## src/rtl/channel_error_injector.sv

```systemverilog
// ============================================================================
// Module  : channel_error_injector
// Purpose : Bit-error channel placed between a convolutional encoder and a
//           Viterbi decoder. Each W-bit coded symbol is registered. An error
//           mask is XORed onto the symbols selected by the active mode:
//           off, periodic, burst or LFSR pseudo-random. Injection only happens
//           inside a symbol window. Injected symbols and flipped bits are
//           counted.
// Option  : CHAN_ERR_BITCOUNT_EN - when defined, flipped bits are counted on
//           err_bit_ct_o. When undefined, err_bit_ct_o is tied to zero.
// Revision: 1.0 - initial release
// ============================================================================
`default_nettype none

module channel_error_injector #(
  parameter int          W      = 2,
  parameter int          P      = 4,
  parameter int          BL_W   = 4,
  parameter int          WINDOW = 256,
  parameter logic [15:0] SEED   = 16'hACE1
) (
  input  logic            clk,
  input  logic            rst,
  input  logic            valid_i,
  input  logic [W-1:0]    sym_i,
  input  logic [1:0]      mode_i,
  input  logic [W-1:0]    err_mask_i,
  input  logic [BL_W-1:0] burst_len_i,
  input  logic [7:0]      thresh_i,
  output logic            valid_o,
  output logic [W-1:0]    sym_o,
  output logic            err_o,
  output logic [15:0]     sym_ct_o,
  output logic [15:0]     err_sym_ct_o,
  output logic [15:0]     err_bit_ct_o
);

  localparam logic [1:0] MODE_OFF      = 2'b00;
  localparam logic [1:0] MODE_PERIODIC = 2'b01;
  localparam logic [1:0] MODE_BURST    = 2'b10;
  localparam logic [1:0] MODE_RANDOM   = 2'b11;

  typedef enum logic [0:0] {
    IDLE  = 1'b0,
    BURST = 1'b1
  } state_t;

  state_t          state;
  logic [BL_W-1:0] burst_rem;
  logic [15:0]     sym_ct;
  logic [15:0]     lfsr;
  logic [15:0]     err_sym_ct;

  logic            trg;
  logic            win;
  logic            inj;
  logic            burst_start;
  logic            lfsr_fb;
  logic [15:0]     lfsr_nxt;

  // The trigger fires on the last symbol of every 2**P block of the count.
  assign trg = &sym_ct[P-1:0];

  // A window of 0 means injection is never limited by the symbol count.
  assign win = (WINDOW == 0) || (32'(sym_ct) < WINDOW);

  // A burst may only start from IDLE, on a trigger, and with a nonzero length.
  assign burst_start = (state == IDLE) && trg && (burst_len_i != '0);

  // Fibonacci LFSR for x^16+x^14+x^13+x^11+1 in right-shift form.
  assign lfsr_fb  = lfsr[0] ^ lfsr[2] ^ lfsr[3] ^ lfsr[5];
  assign lfsr_nxt = {lfsr_fb, lfsr[15:1]};

  // Decide whether the current accepted symbol gets the error mask.
  always_comb begin
    inj = 1'b0;
    if (valid_i && win) begin
      case (mode_i)
        MODE_OFF:      inj = 1'b0;
        MODE_PERIODIC: inj = trg;
        MODE_BURST:    inj = (state == BURST) || burst_start;
        MODE_RANDOM:   inj = (lfsr[7:0] < thresh_i);
        default:       inj = 1'b0;
      endcase
    end
  end

  // Burst FSM: runs only while in burst mode inside the window.
  // Leaving burst mode or the window returns it to IDLE on the next symbol.
  always_ff @(posedge clk or negedge rst) begin
    if (!rst) begin
      state     <= IDLE;
      burst_rem <= '0;
    end else if (valid_i) begin
      if (!win || (mode_i != MODE_BURST)) begin
        state     <= IDLE;
        burst_rem <= '0;
      end else begin
        case (state)
          IDLE: begin
            if (burst_start) begin
              burst_rem <= burst_len_i - 1'b1;
              state     <= (burst_len_i != BL_W'(1)) ? BURST : IDLE;
            end
          end
          BURST: begin
            burst_rem <= burst_rem - 1'b1;
            state     <= (burst_rem != BL_W'(1)) ? BURST : IDLE;
          end
          default: begin
            state     <= IDLE;
            burst_rem <= '0;
          end
        endcase
      end
    end
  end

  // Symbol count and LFSR advance once per accepted symbol, in every mode.
  always_ff @(posedge clk or negedge rst) begin
    if (!rst) begin
      sym_ct <= '0;
      lfsr   <= SEED;
    end else if (valid_i) begin
      if (sym_ct != 16'hFFFF) begin
        sym_ct <= sym_ct + 16'd1;
      end
      lfsr <= lfsr_nxt;
    end
  end

  // Output stage: a one-cycle registered channel. Symbol and error flag hold
  // across invalid cycles, while valid_o simply follows valid_i.
  always_ff @(posedge clk or negedge rst) begin
    if (!rst) begin
      valid_o <= 1'b0;
      sym_o   <= '0;
      err_o   <= 1'b0;
    end else begin
      valid_o <= valid_i;
      if (valid_i) begin
        sym_o <= sym_i ^ (inj ? err_mask_i : '0);
        err_o <= inj;
      end
    end
  end

  // Count corrupted symbols, saturating at all-ones.
  always_ff @(posedge clk or negedge rst) begin
    if (!rst) begin
      err_sym_ct <= '0;
    end else if (inj && (err_sym_ct != 16'hFFFF)) begin
      err_sym_ct <= err_sym_ct + 16'd1;
    end
  end

  assign sym_ct_o     = sym_ct;
  assign err_sym_ct_o = err_sym_ct;

`ifdef CHAN_ERR_BITCOUNT_EN
  logic [15:0] err_bit_ct;
  logic [15:0] mask_pop;
  logic [16:0] bit_sum;

  // Count the bits set in the error mask.
  always_comb begin
    mask_pop = '0;
    for (int i = 0; i < W; i++) begin
      mask_pop = mask_pop + {15'd0, err_mask_i[i]};
    end
  end

  assign bit_sum = {1'b0, err_bit_ct} + {1'b0, mask_pop};

  // Accumulate the flipped bits of each injected symbol, saturating on carry-out.
  always_ff @(posedge clk or negedge rst) begin
    if (!rst) begin
      err_bit_ct <= '0;
    end else if (inj) begin
      err_bit_ct <= bit_sum[16] ? 16'hFFFF : bit_sum[15:0];
    end
  end

  assign err_bit_ct_o = err_bit_ct;
`else
  assign err_bit_ct_o = '0;
`endif

endmodule

`default_nettype wire

```

## config.mk

```make
export PLATFORM = asap7
export DESIGN_NAME = channel_error_injector
export DESIGN_NICKNAME = d
export VERILOG_FILES = /design/src/rtl/channel_error_injector.sv
export SDC_FILE = /design/constraint.sdc
export NUM_CORES = 1
export LEC_CHECK = 0
export ABC_AREA = 1
export BUFFER_PORTS_ARGS = -buffer_cell BUFx2_ASAP7_75t_R
export CAP_MARGIN = 5
export CELL_PAD_IN_SITES_DETAIL_PLACEMENT = 0
export CELL_PAD_IN_SITES_GLOBAL_PLACEMENT = 1
export CORE_UTILIZATION = 49
export CORNER = TC
export DETAILED_ROUTE_END_ITERATION = 12
export PLACE_DENSITY = 0.95
export SLEW_MARGIN = 20
export SYNTH_ARGS = -nofsm -noshare
export SYNTH_HDL_FRONTEND = slang
export SYNTH_SLANG_ARGS = --single-unit
```

## constraint.sdc

```tcl
# times in ps, capacitances in fF
create_clock -name clk -period 880 [get_ports clk]
set_input_delay 264 -clock clk [delete_from_list [all_inputs] [get_ports clk]]
set_output_delay 264 -clock clk [all_outputs]
set_load 2 [all_outputs]
```

==> flow_metrics.py, run 1 <==
metrics = {
    "run_status": {
        "status": "completed",
    },
    "critical_path": {
        "worstPathRequired_ps": 921,
        "slowest_stage": "BUFx2",
        "crit_family": "compound AO/OA/AOI/OAI gates",
        "crit_chain": "BUFx2, AND3x1, NAND2x1, AOI21x1, INVx3, AOI21x1, XOR2x1",
        "cp_slowest_stage_delay_ps": 66,
        "cpMostUsedCell": "AOI21x1",
        "crit_arrival_ps": 565,
        "worst-setup-path-type": "in2reg",
        "cp-end-kind": "flop",
        "critPathMaxFanout": 30,
        "path_buf_inv": 2,
        "cp-start-kind": "primary input",
    },
    "clock_tree": {
        "postCtsSetupBuffers": 0,
        "htree_levels": 3,
        "insertion_delay_ps": 61,
        "cts_tree": "done",
        "post_cts_resized": 0,
        "cts_buffer_depth": 2,
        "cts-root-buf": "BUFx4",
        "clk_pin_slew_ps": 21,
        "holdBufCountCts": 0,
        "numCtsBuffers": 9,
        "clock_sinks": 57,
    },
    "synthesis": {
        "yosys_warnings": 1,
        "synth_cells": 421,
        "syn_area_um2": 56.0,
        "synth.top_cells.by_area": "DFFASRHQNx1 39%, NOR2x1 11%, AOI21x1 6.5%, NAND2x1 5.0%, XOR2x2 4.9%",
        "synth_seq_cells": 57,
        "async_flop_share_pct": 100,
        "synthFlopType": "DFFASRHQNx1",
        "syn_area_per_cell_um2": 0.133,
        "yosysUniqueCellTypes": 35,
        "synth_top_area_share_pct": 38.6,
        "seq_area_frac_synth_pct": 38.6,
        "synth_top_cell_by_area": "DFFASRHQNx1",
    },
    "job": {
        "cap_violations": 0,
    },
    "route": {
        "vias": 3718,
        "antenna_left": 0,
        "drc_errors": 0,
        "topRoutingLayerUsed": "M5",
        "drtIter0Drc": 89,
        "viasPerCell": 6.01,
        "dr.pass1.iters": 4,
        "route.m3.wl_um": 452,
        "wl_m4_um": 91,
        "wl_per_cell_um": 1.52,
        "finalWirelength_um": 943,
        "wl_m2_um": 355,
    },
    "timing": {
        "fmax_mhz": 1910,
        "final_hold_viol_count": 0,
        "min_period_over_period_pct": 59.6,
        "skew_ps": 4.02,
        "timing.setup.tns_ps": 0,
        "slew_viol_final": 0,
        "holdWs_ps": 62.1,
        "rsz0062_at_grt": "false",
        "min_period_ps": 524,
        "finalSetupViolations": 0,
        "slew_headroom_pct": 36.8,
        "worst_pin_slew_ps": 202,
    },
    "die": {
        "die_height_um": 12.7,
        "die-area_um2": 161,
        "fp-row-count": 39,
        "die_x_um": 12.7,
        "num_io_pins": 73,
        "initial_core_util_pct": 50.0,
        "core_um2": 112,
    },
    "final_layout": {
        "syn2layout_area_growth_pct": 17.2,
        "finalNetCount": 557,
        "final_layout_size_suffix_gt1_share_pct": 26.8,
        "n_antenna_cell": 0,
    },
    "placement": {
        "place_hpwl_um": 733,
        "place.gp.congestion": 0.555,
        "io_buffer_count": 56,
    },
    "power": {
        "power_density_mw_per_mm2": 3840,
        "fin_total_pwr_mw": 0.252,
        "leakage_nw": 47.6,
        "ir_drop_mv": 1.11,
    },
    "global_routing": {
        "overflow": 0,
        "grt_pass1_wl_um": 1580,
        "grt_usage_pct": 7.38,
        "grt_pass1_vias": 3572,
        "grt_max_degree": 58,
    },
    "min_path": {
        "hp-class": "reg2reg",
    },
}
## synth_stat cells, types with 3 or more instances
library cell / instances
NOR2x1: 68
DFFASRHQNx1: 57
INVx1: 57
NAND2x1: 32
AOI21x1: 31
AO21x1: 26
BUFx2: 21
AND2x2: 20
OAI21x1: 18
XOR2x2: 17
AND3x1: 15
INVx2: 8
OA21x2: 8
NAND3x1: 4
NAND3x2: 4
OR3x1: 4
AND4x1: 3
NAND2x2: 3
NOR3x2: 3
## layout make-up
cell class                 instances  area, µm²
clock buffer                      14       1.78
clock inverter                     2      0.190
fill                             628       46.4
inverter                          66       3.03
multi-input combinational        271       29.3
sequential                        57       21.6
tap                               78       2.27
tie                               73       3.19
timing repair buffer              58       4.26
## worst paths after layout
kind	from	end	slack, ps	cells past startpoint
setup / recovery	valid_i	err_sym_ct_o[0]	356	7
hold / removal	sym_ct_o[4]	sym_ct_o[4]	62	1
setup reg to reg	lfsr[7]	err_sym_ct_o[0]	496	9
hold reg to reg	sym_ct_o[4]	sym_ct_o[4]	62	1
max in group asynchronous	rst	lfsr[15]	540	2
min in group asynchronous	rst	sym_ct_o[2]	233	2
## cells by family (layout without fill, tap and decap cells)
kind of cell	Yosys count	after routing	synth area share, %
XOR/XNOR	22	22	6.38
AO/OA/AOI/OAI	85	85	16.3
buffers and inverters	91	140	8.94
other	2	73	0.156
flip-flops	57	57	38.6
AND/OR/NAND/NOR	164	164	29.7
## cells in the final DEF (no fill, tap or decap)
cell type,netlist,final
NOR2x1,68,68
INVx1,57,57
DFFASRHQNx1,57,57
TIEHIx1,1,57
BUFx2,21,57
NAND2x1,32,32
AOI21x1,31,31
AO21x1,26,26
AND2x2,20,20
OAI21x1,18,18
XOR2x2,17,17
TIELOx1,1,16
AND3x1,15,15
BUFx4,0,9
INVx2,8,8
OA21x2,8,8
NAND3x1,4,4
NAND3x2,4,4
OR3x1,4,4
NAND2x2,3,3
AND4x1,3,3
NOR3x2,3,3
BUFx10,0,3
XNOR2x1,2,2
XNOR2x2,2,2
OR2x2,2,2
NOR2x2,2,2
AND5x1,2,2
BUFx3,2,2
AND2x4,1,1
INVx3,1,1
NOR3x1,1,1
AOI211x1,1,1
XOR2x1,1,1
AO32x1,1,1
INVx4,0,1
INVx5,0,1
BUFx8,0,1
## routing by layer
| metal | track usage [%] | vias up |
|---|---|---|
| M7 | 0 | - |
| M6 | 0 | 0 |
| M5 | 3.04 | 0 |
| M4 | 2.23 | 52 |
| M3 | 14.0 | 201 |
| M2 | 17.1 | 2017 |
| M1 | - | 1448 |
## sequential cells by signal (all words and copies together), names as in the netlist
register,count
valid_o,1
err_o,1
lfsr,16
sym_ct_o,16
err_sym_ct_o,16
sym_o,2
state,1
burst_rem,4
## worst reg2reg max path, stage delays in order, from the launching register on
cell and delay, ps:
DFFASRHQNx1 81, XOR2x2 46, NAND2x1 17, NOR2x1 13, NOR2x1 14, OAI21x1 15
AOI21x1 59, INVx3 40, AOI21x1 49, XOR2x1 33
## through the flow
step	util, %	instance area, µm²	std cells	setup slack [ps]
3_3_place_gp	56.8	63.6	603	297
5_1_grt	58.6	65.6	619	348
3_5_place_dp	56.8	63.6	603	290
2_1_floorplan	-	59.1	492	389
6_report	58.6	65.6	619	356
4_1_cts	58.6	65.6	619	360
## report_power, final
| group | switching [mW] | internal, mW | total [mW] | leakage (nW) |
|---|---|---|---|---|
| combinational | 0.0506 | 0.0384 | 0.0890 | 35.8 |
| sequential | 0.0165 | 0.0783 | 0.0948 | 9.23 |
| clock | 0.0294 | 0.0386 | 0.0680 | 2.53 |
Note: power is estimated with default switching activity, not from simulation.
==> inputs of run 2 (changes only) <==
--- a/config.mk
+++ b/config.mk
@@ -10,10 +10,10 @@
 export CAP_MARGIN = 5
 export CELL_PAD_IN_SITES_DETAIL_PLACEMENT = 0
 export CELL_PAD_IN_SITES_GLOBAL_PLACEMENT = 1
-export CORE_UTILIZATION = 49
+export CORE_UTILIZATION = 41
 export CORNER = TC
 export DETAILED_ROUTE_END_ITERATION = 12
-export PLACE_DENSITY = 0.95
+export PLACE_DENSITY = 0.89
 export SLEW_MARGIN = 20
 export SYNTH_ARGS = -nofsm -noshare
 export SYNTH_HDL_FRONTEND = slang
==> constraint.sdc (replaced) <==
# times in ps, capacitances in fF
create_clock -name clk -period 460 [get_ports clk]
set_input_delay 138 -clock clk [delete_from_list [all_inputs] [get_ports clk]]
set_output_delay 138 -clock clk [all_outputs]
set_load 2 [all_outputs]
==> flow_metrics.py, run 2 (synthesis results as in run 1) <==
metrics = {
    "route": {
        "finalWirelength_um": 1010,
        "antenna_left": 0,
        "vias": 3801,
        "viasPerCell": 6.06,
        "drtIter0Drc": 73,
        "wl_per_cell_um": 1.60,
        "drc_errors": 0,
        "dr.pass1.iters": 2,
    },
    "timing": {
        "fmax_mhz": 2900,
        "skew_ps": 4.20,
        "finalSetupViolations": 0,
        "rsz0062_at_grt": "false",
        "final_hold_viol_count": 0,
        "timing.setup.tns_ps": 0,
        "slew_headroom_pct": 64.0,
        "slew_viol_final": 0,
        "min_period_ps": 345,
        "worst_slack_ps": 115,
        "min_period_over_period_pct": 75.0,
        "worst_pin_slew_ps": 115,
    },
    "placement": {
        "dp.cells": 611,
        "pre_cts_ws_ps": 46.5,
        "io_buffer_count": 56,
        "place_hpwl_um": 795,
        "place.gp.congestion": 0.578,
    },
    "power": {
        "pwr-share-comb_pct": 36.6,
        "internal_power_mw": 0.275,
        "sw_frac_of_total_pct": 40.9,
        "leakage_nw": 47.4,
        "ir_drop_mv": 1.84,
        "clockPowerShare_pct": 24.4,
        "power_switching_mw": 0.191,
        "fin_total_pwr_mw": 0.466,
        "seqPwrFrac_pct": 39.0,
        "power_density_mw_per_mm2": 7100,
    },
    "clock_tree": {
        "cts-root-buf": "BUFx4",
        "postCtsSetupBuffers": 0,
        "htree_levels": 3,
        "post_cts_resized": 0,
        "holdBufCountCts": 0,
        "clock_sinks": 57,
        "cts_buffer_depth": 2,
        "numCtsBuffers": 9,
        "insertion_delay_ps": 63,
        "clk_pin_slew_ps": 22,
        "cts_tree": "done",
    },
    "final_layout": {
        "final_layout_size_suffix_gt1_share_pct": 27.1,
        "finalNetCount": 559,
        "final_cell_mix": "68 x NOR2x1, 57 x INVx1, 57 x DFFASRHQNx1, 57 x TIEHIx1, 57 x BUFx2",
        "n_antenna_cell": 0,
        "post-route-util_pct": 49.9,
        "syn2layout_area_growth_pct": 17.3,
        "layout_commonest_cell": "NOR2x1",
        "layout.cells.non_filler": 627,
    },
    "critical_path": {
        "cp_slowest_stage_delay_ps": 80,
        "cp-end-kind": "primary output",
        "slowest_stage": "DFFASRHQNx1",
        "worstPathRequired_ps": 322,
        "path_buf_inv": 2,
        "crit_chain": "INVx1, BUFx2",
        "cp-start-kind": "flop",
        "critPathMaxFanout": 3,
        "crit_arrival_ps": 207,
        "worst-setup-path-type": "reg2out",
        "crit_family": "flip-flops",
    },
    "min_path": {
        "hp-class": "reg2reg",
    },
    "global_routing": {
        "grt_pass1_vias": 3683,
        "grt_max_degree": 38,
        "grt_usage_pct": 6.91,
        "grt_pass1_wl_um": 1680,
        "overflow": 0,
    },
    "die": {
        "die_x_um": 13.7,
        "initial_core_util_pct": 42.5,
        "core_um2": 132,
        "fp-row-count": 42,
        "num_io_pins": 73,
        "die_height_um": 13.7,
        "die-area_um2": 187,
    },
    "run_status": {
        "status": "completed",
    },
    "job": {
        "cap_violations": 0,
    },
}
[run 2: path summary, 6_finish.rpt]
path / slack [ps] / depth (start not counted) / endpoint / startpoint
hold / removal: 62 / 1 / sym_ct_o[4] / sym_ct_o[4]
max in group asynchronous: 268 / 2 / sym_ct_o[2] / rst
setup / recovery: 115 / 2 / err_sym_ct_o[7] / err_sym_ct_o[7]
hold reg to reg: 62 / 1 / sym_ct_o[4] / sym_ct_o[4]
min in group asynchronous: 88 / 1 / lfsr[14] / rst
setup reg to reg: 117 / 9 / err_sym_ct_o[0] / lfsr[7]
[run 2: area by class of cell]
cell class,instances,area (µm²)
Sequential cell,57,21.6
Tie cell,73,3.19
Inverter,66,3.03
Tap cell,84,2.45
Clock buffer,11,1.20
Multi-Input combinational cell,271,29.3
Fill cell,712,66.0
Timing Repair Buffer,60,4.43
Clock inverter,5,0.467
[run 2: per-stage QoR]
step                area (µm²)  hold WS [ps]
floorplan                 59.1          59.4
finish                    65.6          61.7
global route              65.6          63.9
CTS                       65.6          61.4
global placement          64.0          61.0
detailed placement        64.0          62.1
[run 2: routing by layer]
| metal | up-vias | routed length [µm] | track usage, % |
|---|---|---|---|
| M2 | 2078 | 375 | 14.9 |
| M4 | 52 | 89 | 2.43 |
| M3 | 218 | 492 | 13.3 |
| M5 | 0 | 49 | 3.43 |
| M7 | - | 0 | 0 |
| M1 | 1453 | - | - |
| M6 | 0 | 0 | 0 |
[run 2: power by group through the flow]
| stage | Clock (mW) | Combinational, mW | Sequential (mW) |
|---|---|---|---|
| after global routing | 0.121 | 0.180 | 0.184 |
| after global placement | 0 | 0.169 | 0.184 |
| final | 0.114 | 0.171 | 0.181 |
| after CTS | 0.116 | 0.172 | 0.182 |
| after detailed placement | 0 | 0.171 | 0.185 |
| after floorplan | 0 | 0.141 | 0.179 |
[run 2: worst register-to-register path, delay by kind of cell, from the launching register on]
kind / cells / stage delay, ps
compound gates: 3 / 95
flops: 1 / 81
xor+xnor: 2 / 78
simple gates: 3 / 43
buf+inv: 1 / 28
==> inputs of run 3 (changes only) <==
==> constraint.sdc (replaced) <==
# times in ps, capacitances in fF
create_clock -name clk -period 280 [get_ports clk]
set_input_delay 84 -clock clk [delete_from_list [all_inputs] [get_ports clk]]
set_output_delay 84 -clock clk [all_outputs]
set_load 2 [all_outputs]
==> flow_metrics.py, run 3 (synthesis results as in run 1) <==
metrics = {
    "power": {
        "power_density_mw_per_mm2": 12300,
        "internal_power_mw": 0.594,
        "leakage_nw": 66.0,
        "power_switching_mw": 0.328,
        "fin_total_pwr_mw": 0.923,
        "pwr-share-comb_pct": 45.1,
        "ir_drop_mv": 5.19,
        "seqPwrFrac_pct": 30.6,
        "sw_frac_of_total_pct": 35.6,
        "clockPowerShare_pct": 24.3,
    },
    "critical_path": {
        "critPathMaxFanout": 11,
        "reg2regPathDepth": 10,
        "worst-setup-path-type": "reg2reg",
        "crit_arrival_ps": 329,
        "startpoint": "err_sym_ct_o[0]",
        "reg2reg_from": "err_sym_ct_o[0]",
        "cp-start-kind": "flop",
        "worstPathRequired_ps": 324,
        "cp-end-kind": "flop",
    },
    "clock_tree": {
        "htree_levels": 3,
        "clk_pin_slew_ps": 20,
        "numCtsBuffers": 9,
        "cts-root-buf": "BUFx4",
        "cts_buffer_depth": 2,
        "clock_sinks": 57,
        "cts_tree": "done",
        "insertion_delay_ps": 62,
    },
    "timing": {
        "min_period_ps": 286,
        "worst_slack_ps": -5.51,
        "slew_viol_final": 0,
        "holdWs_ps": 35.5,
        "worst_pin_slew_ps": 107,
        "rsz0062_at_grt": "true",
        "fmax_mhz": 3500,
        "min_period_over_period_pct": 102,
        "finalSetupViolations": 18,
        "slew_headroom_pct": 66.5,
        "skew_ps": 3.63,
        "timing.setup.tns_ps": -44.6,
        "final_hold_viol_count": 0,
    },
    "run_status": {
        "status": "complete, but fails checks",
        "violations": "setup timing",
    },
    "route": {
        "wl_per_cell_um": 1.48,
        "wl_m4_um": 86,
        "topRoutingLayerUsed": "M5",
        "finalWirelength_um": 1060,
        "drc_errors": 0,
        "route.m3.wl_um": 516,
        "drtIter0Drc": 19,
        "viasPerCell": 5.74,
        "antenna_left": 0,
        "vias": 4098,
        "dr.pass1.iters": 3,
        "wl_m2_um": 410,
    },
    "placement": {
        "place_hpwl_um": 841,
        "pre_cts_ws_ps": -42.1,
        "postPlaceCellArea_um2": 69.7,
        "io_buffer_count": 56,
        "place.gp.congestion": 0.546,
        "dp.cells": 672,
    },
    "final_layout": {
        "layout.cells.non_filler": 714,
        "layout_commonest_cell": "BUFx3",
        "finalNetCount": 646,
        "post-route-util_pct": 57.1,
        "final_layout_size_suffix_gt1_share_pct": 39.7,
        "final_cell_mix": "86 x BUFx3, 66 x NOR2x1, 57 x DFFASRHQNx1, 57 x TIEHIx1, 49 x BUFx2",
        "nFillCells": 671,
        "register_area_um2": 21.6,
        "syn2layout_area_growth_pct": 34.3,
        "multi_input_area_um2": 29.7,
        "design_area_um2": 75.1,
        "n_antenna_cell": 0,
    },
    "global_routing": {
        "grt_pass1_wl_um": 1810,
        "overflow": 0,
        "grt_max_degree": 26,
        "grt_usage_pct": 7.29,
        "grt_pass1_vias": 4125,
    },
    "die": {
        "fp-row-count": 42,
        "num_io_pins": 73,
        "initial_core_util_pct": 42.5,
        "die_height_um": 13.7,
        "die-area_um2": 187,
        "die_x_um": 13.7,
        "core_um2": 132,
    },
    "min_path": {
        "hp-class": "in2async",
    },
    "job": {
        "cap_violations": 0,
    },
}
==> run 3: power by group through the flow <==
stage / Clock, mW / Sequential [mW] / Combinational (mW)
after detailed placement: 0 / 0.288 / 0.366
after floorplan: 0 / 0.294 / 0.231
after global placement: 0 / 0.287 / 0.362
final: 0.224 / 0.282 / 0.416
after CTS: 0.226 / 0.282 / 0.389
after global routing: 0.235 / 0.285 / 0.437
==> run 3: path summary, 6_finish.rpt <==
path / slack (ps) / end
worst min-delay path: 36 / lfsr[2]
worst min register to register: 63 / burst_rem[0]
max in group asynchronous: 154 / sym_o[1]
min in group clk: 54 / sym_o[0]
worst max register to register: -6 / err_sym_ct_o[8]
worst max-delay path: -6 / err_sym_ct_o[8]
==> run 3: what timing repair did <==
action | CTS | global route
pin swaps | 11 | 13
endpoints found under the setup margin | 29 | 40
hold buffers | 0 | 0
resized for setup | 10 | 21
setup buffers | 11 | 15
==> run 3: area by class of cell <==
cell class                      instances  share of cell area (%)
Clock buffer                           16                    2.79
Inverter                               66                    4.29
Multi-Input combinational cell        271                    39.5
Sequential cell                        57                    28.8
Tap cell                               84                    3.26
Tie cell                               73                    4.25
Timing Repair Buffer                  147                    17.2
==> run 3: routing by layer <==
metal	vias to the layer above	global-route usage, %
M3	209	14.5
M4	48	2.41
M5	0	3.08
M6	0	0
M2	2216	15.7
M1	1625	-
M7	-	0
==> run 3: worst max-delay path, cell delays in order (launching register included) <==
cell and delay, ps:
DFFASRHQNx1 72, NOR2x2 22, AND2x4 25, NAND3x2 16, NOR3x2 19, NAND3x2 22, NOR2x2 22, NAND2x2 16
BUFx6f 24, AOI21x1 13, NOR2x1 12
